==> src/rtl/ysyx_22040237_lsu.sv <==
// Load/store unit: one outstanding access on a req/gnt/rvalid data bus.
// Also passes ALU results through to writeback.
`ifndef ysyx_22040237_REG_WIDTH
`define ysyx_22040237_REG_WIDTH 64
`endif

module ysyx_22040237_lsu #(
  parameter int unsigned TIMEOUT_CYC = 255
) (
  input  logic        clk,
  input  logic        rst,
  input  logic        in_valid_i,
  output logic        in_ready_o,
  input  logic        mem_rd_en_i,
  input  logic        mem_wr_en_i,
  input  logic [2:0]  func3_i,
  input  logic [`ysyx_22040237_REG_WIDTH-1:0] addr_i,
  input  logic [`ysyx_22040237_REG_WIDTH-1:0] wdata_i,
  input  logic        rd_wr_en_i,
  input  logic [4:0]  rd_idx_i,
  input  logic [`ysyx_22040237_REG_WIDTH-1:0] rd_data_i,
  output logic        dmem_req_o,
  output logic        dmem_we_o,
  output logic [`ysyx_22040237_REG_WIDTH-1:0] dmem_addr_o,
  output logic [`ysyx_22040237_REG_WIDTH-1:0] dmem_wdata_o,
  output logic [7:0]  dmem_wmask_o,
  input  logic        dmem_gnt_i,
  input  logic        dmem_rvalid_i,
  input  logic [`ysyx_22040237_REG_WIDTH-1:0] dmem_rdata_i,
  output logic        out_valid_o,
  output logic        rd_wr_en_o,
  output logic [4:0]  rd_idx_o,
  output logic [`ysyx_22040237_REG_WIDTH-1:0] rd_data_o,
  output logic        lsu_err_o
);

  typedef enum logic [1:0] {
    S_IDLE,
    S_REQ,
    S_WAIT,
    S_RESP
  } state_e;

  state_e      state_q;
  logic [7:0]  cnt_q;
  logic [2:0]  f3_q;
  logic [2:0]  off_q;
  logic        rdwe_q;

  logic        mis_d;
  logic        bad_d;
  logic [7:0]  smask_d;
  logic [7:0]  wmask_d;
  logic [63:0] wdata_d;
  logic [63:0] lane_d;
  logic [63:0] ld_d;
  logic        tmo_d;

  assign in_ready_o = (state_q == S_IDLE);

  always_comb begin
    mis_d   = 1'b0;
    smask_d = 8'h01;
    unique case (func3_i[1:0])
      2'b00: smask_d = 8'h01;
      2'b01: begin
        smask_d = 8'h03;
        mis_d   = addr_i[0];
      end
      2'b10: begin
        smask_d = 8'h0F;
        mis_d   = |addr_i[1:0];
      end
      default: begin
        smask_d = 8'hFF;
        mis_d   = |addr_i[2:0];
      end
    endcase
    bad_d = mis_d
          | (mem_rd_en_i & mem_wr_en_i)
          | (mem_rd_en_i & (func3_i == 3'b111))
          | (mem_wr_en_i & func3_i[2]);
    wmask_d = smask_d << addr_i[2:0];
    wdata_d = wdata_i << {addr_i[2:0], 3'b000};
  end

  always_comb begin
    lane_d = dmem_rdata_i >> {off_q, 3'b000};
    ld_d   = lane_d;
    unique case (f3_q)
      3'b000: ld_d = {{56{lane_d[7]}}, lane_d[7:0]};
      3'b001: ld_d = {{48{lane_d[15]}}, lane_d[15:0]};
      3'b010: ld_d = {{32{lane_d[31]}}, lane_d[31:0]};
      3'b100: ld_d = {56'd0, lane_d[7:0]};
      3'b101: ld_d = {48'd0, lane_d[15:0]};
      3'b110: ld_d = {32'd0, lane_d[31:0]};
      default: ld_d = lane_d;
    endcase
  end

  // Counter value after this cycle reaching the limit aborts the access.
  assign tmo_d = ({1'b0, cnt_q} + 9'd1) >= 9'(TIMEOUT_CYC);

  always_ff @(posedge clk) begin
    if (rst) begin
      state_q      <= S_IDLE;
      cnt_q        <= 8'd0;
      f3_q         <= 3'd0;
      off_q        <= 3'd0;
      rdwe_q       <= 1'b0;
      dmem_req_o   <= 1'b0;
      dmem_we_o    <= 1'b0;
      dmem_addr_o  <= '0;
      dmem_wdata_o <= '0;
      dmem_wmask_o <= 8'd0;
      out_valid_o  <= 1'b0;
      rd_wr_en_o   <= 1'b0;
      rd_idx_o     <= 5'd0;
      rd_data_o    <= '0;
      lsu_err_o    <= 1'b0;
    end else begin
      unique case (state_q)
        S_IDLE: begin
          if (in_valid_i) begin
            cnt_q    <= 8'd0;
            f3_q     <= func3_i;
            off_q    <= addr_i[2:0];
            rdwe_q   <= rd_wr_en_i;
            rd_idx_o <= rd_idx_i;
            if (!mem_rd_en_i && !mem_wr_en_i) begin
              state_q     <= S_RESP;
              out_valid_o <= 1'b1;
              rd_wr_en_o  <= rd_wr_en_i;
              rd_data_o   <= rd_data_i;
              lsu_err_o   <= 1'b0;
            end else if (bad_d) begin
              state_q     <= S_RESP;
              out_valid_o <= 1'b1;
              rd_wr_en_o  <= 1'b0;
              rd_data_o   <= '0;
              lsu_err_o   <= 1'b1;
            end else begin
              state_q      <= S_REQ;
              dmem_req_o   <= 1'b1;
              dmem_we_o    <= mem_wr_en_i;
              dmem_addr_o  <= {addr_i[63:3], 3'b000};
              dmem_wdata_o <= wdata_d;
              dmem_wmask_o <= wmask_d;
            end
          end
        end
        S_REQ: begin
          cnt_q <= cnt_q + 8'd1;
          if (tmo_d || dmem_gnt_i) begin
            dmem_req_o <= 1'b0;
          end
          if (tmo_d || (dmem_gnt_i && dmem_we_o)) begin
            state_q     <= S_RESP;
            out_valid_o <= 1'b1;
            rd_wr_en_o  <= 1'b0;
            rd_data_o   <= '0;
            lsu_err_o   <= tmo_d;
          end else if (dmem_gnt_i) begin
            state_q <= S_WAIT;
          end
        end
        S_WAIT: begin
          cnt_q <= cnt_q + 8'd1;
          if (tmo_d) begin
            state_q     <= S_RESP;
            out_valid_o <= 1'b1;
            rd_wr_en_o  <= 1'b0;
            rd_data_o   <= '0;
            lsu_err_o   <= 1'b1;
          end else if (dmem_rvalid_i) begin
            state_q     <= S_RESP;
            out_valid_o <= 1'b1;
            rd_wr_en_o  <= rdwe_q;
            rd_data_o   <= ld_d;
            lsu_err_o   <= 1'b0;
          end
        end
        default: begin
          state_q     <= S_IDLE;
          out_valid_o <= 1'b0;
        end
      endcase
    end
  end

endmodule

==> config.mk <==
export PLATFORM = asap7
export DESIGN_NAME = ysyx_22040237_lsu
export DESIGN_NICKNAME = d
export VERILOG_FILES = /design/src/rtl/ysyx_22040237_lsu.sv
export SDC_FILE = /design/constraint.sdc
export NUM_CORES = 1
export LEC_CHECK = 0
export ABC_AREA = 1
export BUFFER_PORTS_ARGS = -buffer_cell BUFx2_ASAP7_75t_R
export CELL_PAD_IN_SITES_DETAIL_PLACEMENT = 2
export CELL_PAD_IN_SITES_GLOBAL_PLACEMENT = 2
export CORE_ASPECT_RATIO = 2
export CORE_MARGIN = 3
export CORE_UTILIZATION = 33
export CORNER = TC
export DETAILED_ROUTE_END_ITERATION = 8
export HOLD_SLACK_MARGIN = 5.0
export PLACE_DENSITY_LB_ADDON = 0.1
export SYNTH_ARGS = -nofsm -noshare
export SYNTH_HDL_FRONTEND = slang
export SYNTH_SLANG_ARGS = --single-unit
==> constraint.sdc <==
# times in ps, capacitances in fF
create_clock -name clk -period 450 [get_ports clk]
set_input_delay 22.5 -clock clk [delete_from_list [all_inputs] [get_ports clk]]
set_output_delay 22.5 -clock clk [all_outputs]
set_load 5 [all_outputs]
==> results of run 1 <==
-- logic make-up (layout without fill, tap and decap cells) --
family / Yosys count / count (layout) / share of synthesized area, %
AOI/OAI and AO/OA: 743 / 743 / 34.3
and+or+nand+nor: 600 / 600 / 26.1
buffers and inverters: 457 / 1228 / 11.7
DFF: 224 / 224 / 27.8
other: 1 / 3 / 0.0186
xor gates and xnor gates: 1 / 1 / 0.0683
-- layout by cell type (no fill, tap or decap), drive strengths merged, types with 5 or more instances in the layout --
| cell type | n |
|---|---|
| AND2 | 144 |
| AO21 | 138 |
| OAI22 | 11 |
| AO221 | 13 |
| AND4 | 7 |
| NOR3 | 35 |
| NAND2 | 155 |
| AND3 | 44 |
| OR2 | 10 |
| OR4 | 8 |
| INV | 297 |
| NAND3 | 6 |
| NOR2 | 186 |
| BUF | 930 |
| AOI211 | 14 |
| OA21 | 295 |
| AOI21 | 53 |
| OAI21 | 186 |
| OR3 | 5 |
| OA22 | 14 |
| DFFHQN | 224 |
| AO22 | 6 |
| AO32 | 10 |
-- metrics by stage --
step	power, uW	hold slack (ps)	cell area, um^2
2_1_floorplan	1800	32.5	235
3_3_place_gp	2020	50.4	269
3_5_place_dp	2030	50.4	269
4_1_cts	2530	5.03	302
5_1_grt	2600	6.12	302
6_report	2520	8.85	302
-- flip-flops by register name (all words and copies together) (netlist names) --
name	count
cnt_q	8
dmem_we_o	1
off_q	3
rdwe_q	1
dmem_wdata_o	64
out_valid_o	1
rd_data_o	64
lsu_err_o	1
dmem_req_o	1
rd_idx_o	5
rd_wr_en_o	1
dmem_addr_o	61
dmem_wmask_o	8
state_q	2
f3_q	3
-- synth_stat cells --
master,n
DFFHQNx1,224
NOR2x1,127
OA22x2,14
BUFx6f,8
AND3x1,44
OA211x2,2
AND2x2,114
TIELOx1,1
AND4x1,7
OR2x2,10
AO221x1,13
BUFx2,137
AO32x1,10
INVx1,290
AO21x1,138
NOR3x1,35
OAI21x1,186
OR3x1,5
NAND2x1,153
AOI21x1,53
AO22x1,6
INVx2,2
BUFx4f,2
BUFx3,7
BUFx12f,10
OA21x2,295
AOI22x1,1
OAI22x1,11
XOR2x2,1
INVx3,1
AND2x4,30
NAND3x1,4
OR4x1,8
NOR2x2,59
AOI211x1,14
NAND2x2,2
NAND3x2,2
-- metal layers --
| metal | wire [um] | vias to the layer above | track usage [%] |
|---|---|---|---|
| M1 | - | 8110 | - |
| M2 | 3330 | 11600 | 19.6 |
| M3 | 5210 | 1038 | 24.3 |
| M4 | 1380 | 205 | 6.90 |
| M5 | 498 | 2 | 3.38 |
| M6 | 0 | 0 | 0 |
| M7 | 0 | - | 0 |
-- worst reg2reg max path, stage by stage (launching register included) --
cell	delay [ps]
DFFHQNx1	73
NOR2x2	36
NAND3x2	36
NOR2x2	25
NAND2x2	23
OAI21x1	20
NAND2x1	30
AOI21x1	29
NAND3x2	39
BUFx3	57
AND2x2	41
NOR2x2	12
-- power by group --
part,switching (uW),internal (uW)
Sequential,51.8,725
Combinational,756,533
Clock,239,211
-- how the worst max path moves through the flow --
stage / start / end / slack, ps / cells after the start
after floorplan: cnt_q[1] / rd_data_o[25] / 83 / 12
after global placement: cnt_q[1] / rd_data_o[25] / 42 / 11
after detailed placement: cnt_q[1] / rd_data_o[23] / 25 / 11
after CTS: cnt_q[1] / rd_data_o[23] / 27 / 11
after global routing: cnt_q[1] / rd_data_o[43] / 5 / 11
final: cnt_q[1] / rd_data_o[23] / 22 / 11
-- layout make-up --
| class | instances | area [um^2] | share of cell area [%] |
|---|---|---|---|
| tie | 3 | 0.131 | 0.0435 |
| tap | 276 | 8.05 | 2.67 |
| multi-input combinational | 1344 | 142 | 47.0 |
| timing repair buffer | 913 | 68.5 | 22.7 |
| inverter | 293 | 13.0 | 4.30 |
| clock buffer | 17 | 4.36 | 1.44 |
| clock inverter | 5 | 0.816 | 0.270 |
| sequential | 224 | 65.3 | 21.6 |
==> impl_metrics.tcl, run 1 <==
set metrics [dict create \
    status "complete, no violations" \
    final_nets 3065 \
    setup_ws_ps 22.1 \
    crit_path_top_delay_cell "DFFHQNx1" \
    dp_slack_ps 24.8 \
    reg2reg_to "rd_data_o[23]" \
    h-tree-depth 1 \
    cts_tree "done" \
    dp_cells 2670 \
    placeableCoreArea_um2 700 \
    crit_type "register to register" \
    max_stage_delay_ps 73 \
    cts_sinks 224 \
    dr.pass1.iters 4 \
    synth_area_leader_cell "DFFHQNx1" \
    start_kind "register" \
    synthTopCellsByArea "DFFHQNx1 (28%), OA21x2 (13%), OAI21x1 (9.2%)" \
    grt_usage_pct 11.2 \
    rsz0062_at_grt "false" \
    final.setup_skew_ps 10.7 \
    n_antenna_cell 0 \
    start_util_pct 33.5 \
    rr_worst_depth 11 \
    fmax_ghz 2.34 \
    crit_arrival_ps 508 \
    grt_overflow_total 0 \
    grt_pass1_vias 21300 \
    post_cts_resized 0 \
    synthDistinctLibCells 37 \
    wl_per_cell_um 3.39 \
    drv_slew 0 \
    cp_common_cell "NOR2x2" \
    portBuffers 479 \
    wl_mm 10.4 \
    ant_nets 0 \
    clk_path_buf_depth 3 \
    dieHeight_um 43.7 \
    crit_required_ps 530 \
    drc 0 \
    ys_warn_count 1 \
    cts_inserted_buffers 14 \
    critPathTopFamily "simple AND/OR/NAND/NOR gates" \
    gp_congestion 0.584 \
    period_share_pct 95.1 \
    cp_max_fo 21 \
    die_w_um 24.9 \
    cts_hold_buf 383 \
    critPathCaptureType "register" \
    vias 21000 \
    syn_area_um2 235 \
    synth_top_cell_area_share_pct 27.8 \
    path_clk_slew_ps 19 \
    die_area_mm2 0.00109 \
    ios 483 \
    ir_drop_mv 3.20 \
    hold_viol_final 0 \
    relSlewSlack_pct 37.6 \
    vias_per_cell 6.83 \
    hp-class "input pin to register" \
    hold_end "rd_data_o[0]" \
    cts_setup_buffers 0 \
    hp-start "dmem_rdata_i[0]" \
    grt_max_degree 91 \
    power_density_mw_per_mm2 8330 \
    syn_inst 2026 \
    setup_viol 0 \
    tightest_slew_ps 200 \
    drtIter0Drc 279 \
    syn_area_per_cell_um2 0.116 \
    layout.cells.non_filler 3075 \
    dp_hpwl_mm 7.88 \
    grt_pass1_wl_mm 14.6 \
    layout-drive-gt1-share_pct 52.7 \
    fin_setup_tns_ps 0 \
    cap_viol_max_count 0 \
    final.min_clock_period_ps 428 \
    leakagePower_uw 0.271 \
    ys_ff_latch 224 \
    ys_seq_area_share_pct 27.8 \
    num_rows 138 \
    whs_path_depth 6 \
    timing.rr.start "cnt_q[1]" \
    utilization_pct 43.1 \
    crit_chain "NOR2x2 -> NAND3x2 -> NOR2x2 -> NAND2x2 -> OAI21x1 -> NAND2x1 -> AOI21x1 -> NAND3x2 -> BUFx3 -> AND2x2 -> NOR2x2" \
    crit_buf_inv 1 \
    cts_root_buffer "BUFx8" \
    syn2layout_area_growth_pct 28.7 \
    rrSetupSlack_ps 22 \
    clk_latency_ps 89 \
    fill_cells 4895 \
]
Power figures use the tool's default switching activity.
==> run 2: changes to the inputs <==
--- a/config.mk
+++ b/config.mk
@@ -6,7 +6,7 @@
 export NUM_CORES = 1
 export LEC_CHECK = 0
 export ABC_AREA = 1
-export BUFFER_PORTS_ARGS = -buffer_cell BUFx2_ASAP7_75t_R
+export BUFFER_PORTS_ARGS = -buffer_cell BUFx4_ASAP7_75t_R
 export CELL_PAD_IN_SITES_DETAIL_PLACEMENT = 2
 export CELL_PAD_IN_SITES_GLOBAL_PLACEMENT = 2
 export CORE_ASPECT_RATIO = 2
@@ -14,6 +14,7 @@
 export CORE_UTILIZATION = 33
 export CORNER = TC
 export DETAILED_ROUTE_END_ITERATION = 8
+export GPL_TIMING_DRIVEN = 0
 export HOLD_SLACK_MARGIN = 5.0
 export PLACE_DENSITY_LB_ADDON = 0.1
 export SYNTH_ARGS = -nofsm -noshare
==> run 2 against run 1 <==
Against the previous run:
- power is 6.8% higher
- critical path depth is 1 higher
- largest power group unchanged
- count of clock-buffer cells in the layout is 1 higher
- critical path type unchanged
- register-to-register slack better by 3 ps
==> impl_metrics.tcl, run 2 (synthesized netlist as in run 1, its figures left out) <==
set metrics [dict create \
    setup_viol 0 \
    path_clk_slew_ps 18 \
    crit_path_top_delay_cell "DFFHQNx1" \
    placeableCoreArea_um2 700 \
    ios 483 \
    crit_type "register to register" \
    p_sw_uw 1090 \
    gp_congestion 0.627 \
    final_nets 3108 \
    rsz0062_at_grt "false" \
    hp-class "input pin to register" \
    seqPwrFrac_pct 28.7 \
    ir_drop_mv 3.16 \
    status "complete, no violations" \
    utilization_pct 45.8 \
    reg_top3 "dmem_wdata_o (64), rd_data_o (64), dmem_addr_o (61)" \
    num_rows 138 \
    dr.pass1.iters 5 \
    h-tree-depth 1 \
    max_stage_delay_ps 70 \
    multi_input_area_um2 142 \
    clk_path_buf_depth 3 \
    cts_sinks 224 \
    period_share_pct 94.4 \
    drc 0 \
    dp_hpwl_mm 9.18 \
    cap_viol_max_count 0 \
    maxUsedRoutingLayer "M6" \
    start_kind "register" \
    grt_max_degree 26 \
    fmax_ghz 2.35 \
    power.share.clock_pct 17.8 \
    clk_latency_ps 89 \
    cts_inserted_buffers 14 \
    wl_m3_mm 5.79 \
    final.setup_skew_ps 8.05 \
    dieHeight_um 43.7 \
    final.min_clock_period_ps 425 \
    m4_length_mm 1.44 \
    final_common_cell "BUFx4" \
    internal_power_uw 1600 \
    crit_arrival_ps 498 \
    portBuffers 477 \
    syn2layout_area_growth_pct 36.6 \
    vias 21600 \
    grt_pass1_vias 21900 \
    drv_slew 0 \
    netSwitchingFraction_pct 40.4 \
    grt_pass1_wl_mm 15.4 \
    wl_m2_mm 3.38 \
    crit_chain "NOR2x2 -> NAND3x2 -> NOR2x2 -> NAND2x2 -> OAI21x1 -> NAND2x1 -> AOI21x1 -> NAND3x2 -> BUFx12f -> BUFx12f -> OAI21x1 -> NOR2x2" \
    critPathCaptureType "register" \
    layout-drive-gt1-share_pct 53.2 \
    power_frac_comb_pct 53.5 \
    cp_common_cell "NOR2x2" \
    start_util_pct 33.5 \
    die_area_mm2 0.00109 \
    wl_per_cell_um 3.62 \
    relSlewSlack_pct 62.8 \
    post_cts_resized 0 \
    crit_required_ps 523 \
    register_area_um2 65.3 \
    die_w_um 24.9 \
    vias_per_cell 6.93 \
    grt_usage_pct 12.1 \
    power_density_mw_per_mm2 8380 \
    grt_overflow_total 0 \
    ant_nets 0 \
    tightest_slew_ps 119 \
    fill_cells 4873 \
    cp_max_fo 10 \
    drtIter0Drc 311 \
    fin_setup_tns_ps 0 \
    hold_viol_final 0 \
    mostFrequentLayoutCells "BUFx4 (477), BUFx2 (448), OA21x2 (295)" \
    wl_mm 11.3 \
    n_antenna_cell 0 \
    leakagePower_uw 0.309 \
    cts_tree "done" \
    cts_root_buffer "BUFx8" \
]
## run 2: cell types whose count changed in the layout (fill, tap and decap cells not counted), sizes merged
cell / delta
CKINVDC: +1
BUF: +44
## run 2: layer usage
layer	track usage, %	up-vias
M7	0	-
M6	0	0
M5	4.64	6
M4	7.07	253
M3	27.0	1169
M2	19.8	12000
M1	-	8198
## run 2: critical path, delay by kind of cell, from the launching register on
family,cells,cell delay [ps]
AND/OR/NAND/NOR,7,195
buffers and inverters,2,62
AO/OA/AOI/OAI,3,63
flip-flops,1,70
## run 2: path summary, 6_finish.rpt
kind	start	endpoint	slack [ps]	cells past startpoint
min reg2reg	dmem_wdata_o[27]	dmem_wdata_o[27]	59	1
max reg2reg	cnt_q[2]	rd_data_o[41]	25	12
max	cnt_q[2]	rd_data_o[41]	25	12
min	func3_i[0]	f3_q[0]	10	4
## run 2: power by group through the flow
stage,logic [uW],registers (uW),clock network [uW]
floorplan,1020,785,0
global placement,1370,790,0
detailed placement,1390,793,0
CTS,1440,771,487
global route,1490,774,503
finish,1440,771,478
## run 2: stage by stage
stage / cells / instance area [um^2] / total power (uW) / setup slack, ps / hold WS, ps
2_1_floorplan: 2028 / 235 / 1800 / 83.4 / 32.5
3_3_place_gp: 2781 / 291 / 2160 / 12.8 / 57.6
3_5_place_dp: 2781 / 291 / 2180 / 5.49 / 57.8
4_1_cts: 3115 / 320 / 2700 / 6.95 / 5.12
5_1_grt: 3120 / 321 / 2770 / 2.50 / 5.42
6_report: 3120 / 321 / 2690 / 25.2 / 10.1
## run 2: area by class of cell
type,instances,area share (%)
timing repair buffer,792,22.4
buffer,164,4.56
multi-input combinational,1344,44.2
sequential,224,20.4
inverter,293,4.02
tap,276,2.51
clock inverter,6,0.350
clock buffer,18,1.52
tie,3,0.0409
## run 2: what timing repair did
item                                    CTS  global route
hold buffers                            310             0
endpoints found under the setup margin    0            28
setup buffers                             0             5
hold endpoints to repair                172             0
==> run 3: changes to the inputs <==
==> config.mk (replaced) <==
export PLATFORM = asap7
export DESIGN_NAME = ysyx_22040237_lsu
export DESIGN_NICKNAME = d
export VERILOG_FILES = /design/src/rtl/ysyx_22040237_lsu.sv
export SDC_FILE = /design/constraint.sdc
export NUM_CORES = 1
export LEC_CHECK = 0
export ABC_AREA = 1
export BUFFER_PORTS_ARGS = -buffer_cell BUFx4_ASAP7_75t_R
export CORE_ASPECT_RATIO = 2
export CORE_MARGIN = 3
export CORE_UTILIZATION = 40
export CORNER = TC
export CTS_CLUSTER_DIAMETER = 5
export DETAILED_ROUTE_END_ITERATION = 8
export GPL_TIMING_DRIVEN = 0
export HOLD_SLACK_MARGIN = 5.0
export SYNTH_ARGS = -nofsm -noshare
export SYNTH_HDL_FRONTEND = slang
export SYNTH_SLANG_ARGS = --single-unit
==> run 3 against run 2 <==
Against the previous run:
- worst hold slack got worse by 1.1 ps
- cell count up 3.5%
- wire length down 13%
- sequential share of layout area is 0.86 points lower
- core utilization rose by 12 points
- non-clock buffer count is 115 higher
- register-to-register slack got worse by 2 ps
- sequential cell count unchanged
- first-iteration DRC count is 15% lower
- cell area increased by 4.4%
- largest power group unchanged
- highest routed layer is now M7
==> impl_metrics.tcl, run 3 (synthesized netlist as in run 1, its figures left out) <==
set metrics [dict create \
    status "complete, no violations" \
    dp_hpwl_mm 8.22 \
    clk_latency_ps 98 \
    clk_path_buf_depth 3 \
    setup_viol 0 \
    path_clk_slew_ps 14 \
    die_area_um2 931 \
    n_antenna_cell 0 \
    power_density_mw_per_mm2 8880 \
    final.setup_skew_ps 8.57 \
    mostFrequentLayoutCells "BUFx2 (568), BUFx4 (477), OA21x2 (295)" \
    worst_hold_slack_ps 8.96 \
    fmax_ghz 2.35 \
    hp-class "input pin to register" \
    vias_per_cell 6.79 \
    portBuffers 477 \
    grt_usage_pct 12.3 \
    drv_slew 0 \
    whs_path_depth 4 \
    syn2layout_area_growth_pct 42.6 \
    power_uw 2970 \
    cts_setup_buffers 0 \
    power.share.clock_pct 25.5 \
    rsz0062_at_grt "false" \
    netSwitchingFraction_pct 38.4 \
    cts_inserted_buffers 25 \
    wl_mm 9.80 \
    drtIter0Drc 264 \
    crit_type "register to register" \
    ir_drop_mv 3.15 \
    cts_root_buffer "BUFx8" \
    cts_hold_buf 427 \
    placeableCoreArea_um2 576 \
    reg2reg_to "rd_data_o[3]" \
    h-tree-depth 1 \
    fill_cells 3141 \
    period_share_pct 94.7 \
    rrSetupSlack_ps 24 \
    register_area_um2 65.3 \
    grt_overflow_total 0 \
    cts_tree "done" \
    crit_required_ps 532 \
    ios 483 \
    post_cts_resized 0 \
    hold_end "dmem_wdata_o[56]" \
    reg_top3 "dmem_wdata_o (64), rd_data_o (64), dmem_addr_o (61)" \
    leakagePower_uw 0.326 \
    num_rows 125 \
    internal_power_uw 1830 \
    start_kind "register" \
    multi_input_area_um2 142 \
    fin_setup_tns_ps 0 \
    timing.rr.start "cnt_q[1]" \
    relSlewSlack_pct 65.8 \
    start_util_pct 40.7 \
    rr_worst_depth 12 \
    grt_pass1_wl_mm 13.7 \
    vias 21900 \
    p_sw_uw 1140 \
    cts_sinks 224 \
    grt_pass1_vias 21000 \
    drc 0 \
    power_frac_comb_pct 48.5 \
    crit_arrival_ps 509 \
    final_nets 3234 \
    final_common_cell "BUFx2" \
    seqPwrFrac_pct 26.0 \
    cap_viol_max_count 0 \
    ant_nets 0 \
    gp_congestion 0.663 \
    dr.pass1.iters 4 \
    wl_per_cell_um 3.03 \
    cp-startpoint "cnt_q[1]" \
    final.min_clock_period_ps 426 \
    cp_max_fo 10 \
    die_w_um 23.1 \
    dieHeight_um 40.3 \
    tightest_slew_ps 110 \
    hp-start "wdata_i[56]" \
    grt_max_degree 17 \
    critPathCaptureType "register" \
    layout-drive-gt1-share_pct 55.3 \
    hold_viol_final 0 \
]
==> run 3: critical path: stages (launching register included) <==
cell and delay, ps:
DFFHQNx1 73, NOR2x2 37, NAND3x2 33, NOR2x2 24, NAND2x2 20, OAI21x1 20, NAND2x1 30, AOI21x1 28
NAND3x2 40, BUFx12f 34, BUFx12f 26, OAI21x1 17, NOR2x2 11
==> run 3: worst max path at each step <==
stage	depth (start not counted)	end
detailed placement	12	rd_data_o[6]
global route	13	rd_data_o[60]
finish	12	rd_data_o[3]
floorplan	12	rd_data_o[25]
CTS	12	rd_data_o[9]
global placement	12	rd_data_o[6]
==> run 3: cell type report <==
type,instances,area share [%]
Buffer,164,4.37
Clock buffer,30,2.64
Clock inverter,15,1.10
Inverter,293,3.85
Multi-Input combinational cell,1344,42.4
Sequential cell,224,19.5
Tap cell,250,2.18
Tie cell,3,0.0392
Timing Repair Buffer,907,23.9
==> run 3: per-stage QoR <==
step	area [um^2]	setup WS (ps)	utilization, %	std cells
finish	335	23.7	58.1	3230
global route	335	7.86	58.1	3230
CTS	334	23.2	58.1	3227
detailed placement	291	25.0	50.5	2755
global placement	291	26.7	50.5	2755
floorplan	235	83.4	-	2028
==> run 3: per-layer routing <==
layer	wire (um)	up-vias	track usage [%]	part of all wire [%]
M1	-	8460	-	-
M2	2840	11600	20.5	29
M3	4720	1544	25.9	48
M4	1530	308	7.96	16
M5	677	4	5.24	6.9
M6	0	4	0	0
M7	39	-	0.417	0.40
==> run 3: power groups by stage <==
stage,combinational [uW],sequential (uW),clock (uW)
final,1440,773,756
after global routing,1490,777,785
after CTS,1450,774,763
after detailed placement,1370,791,0
after global placement,1360,790,0
after floorplan,1020,785,0
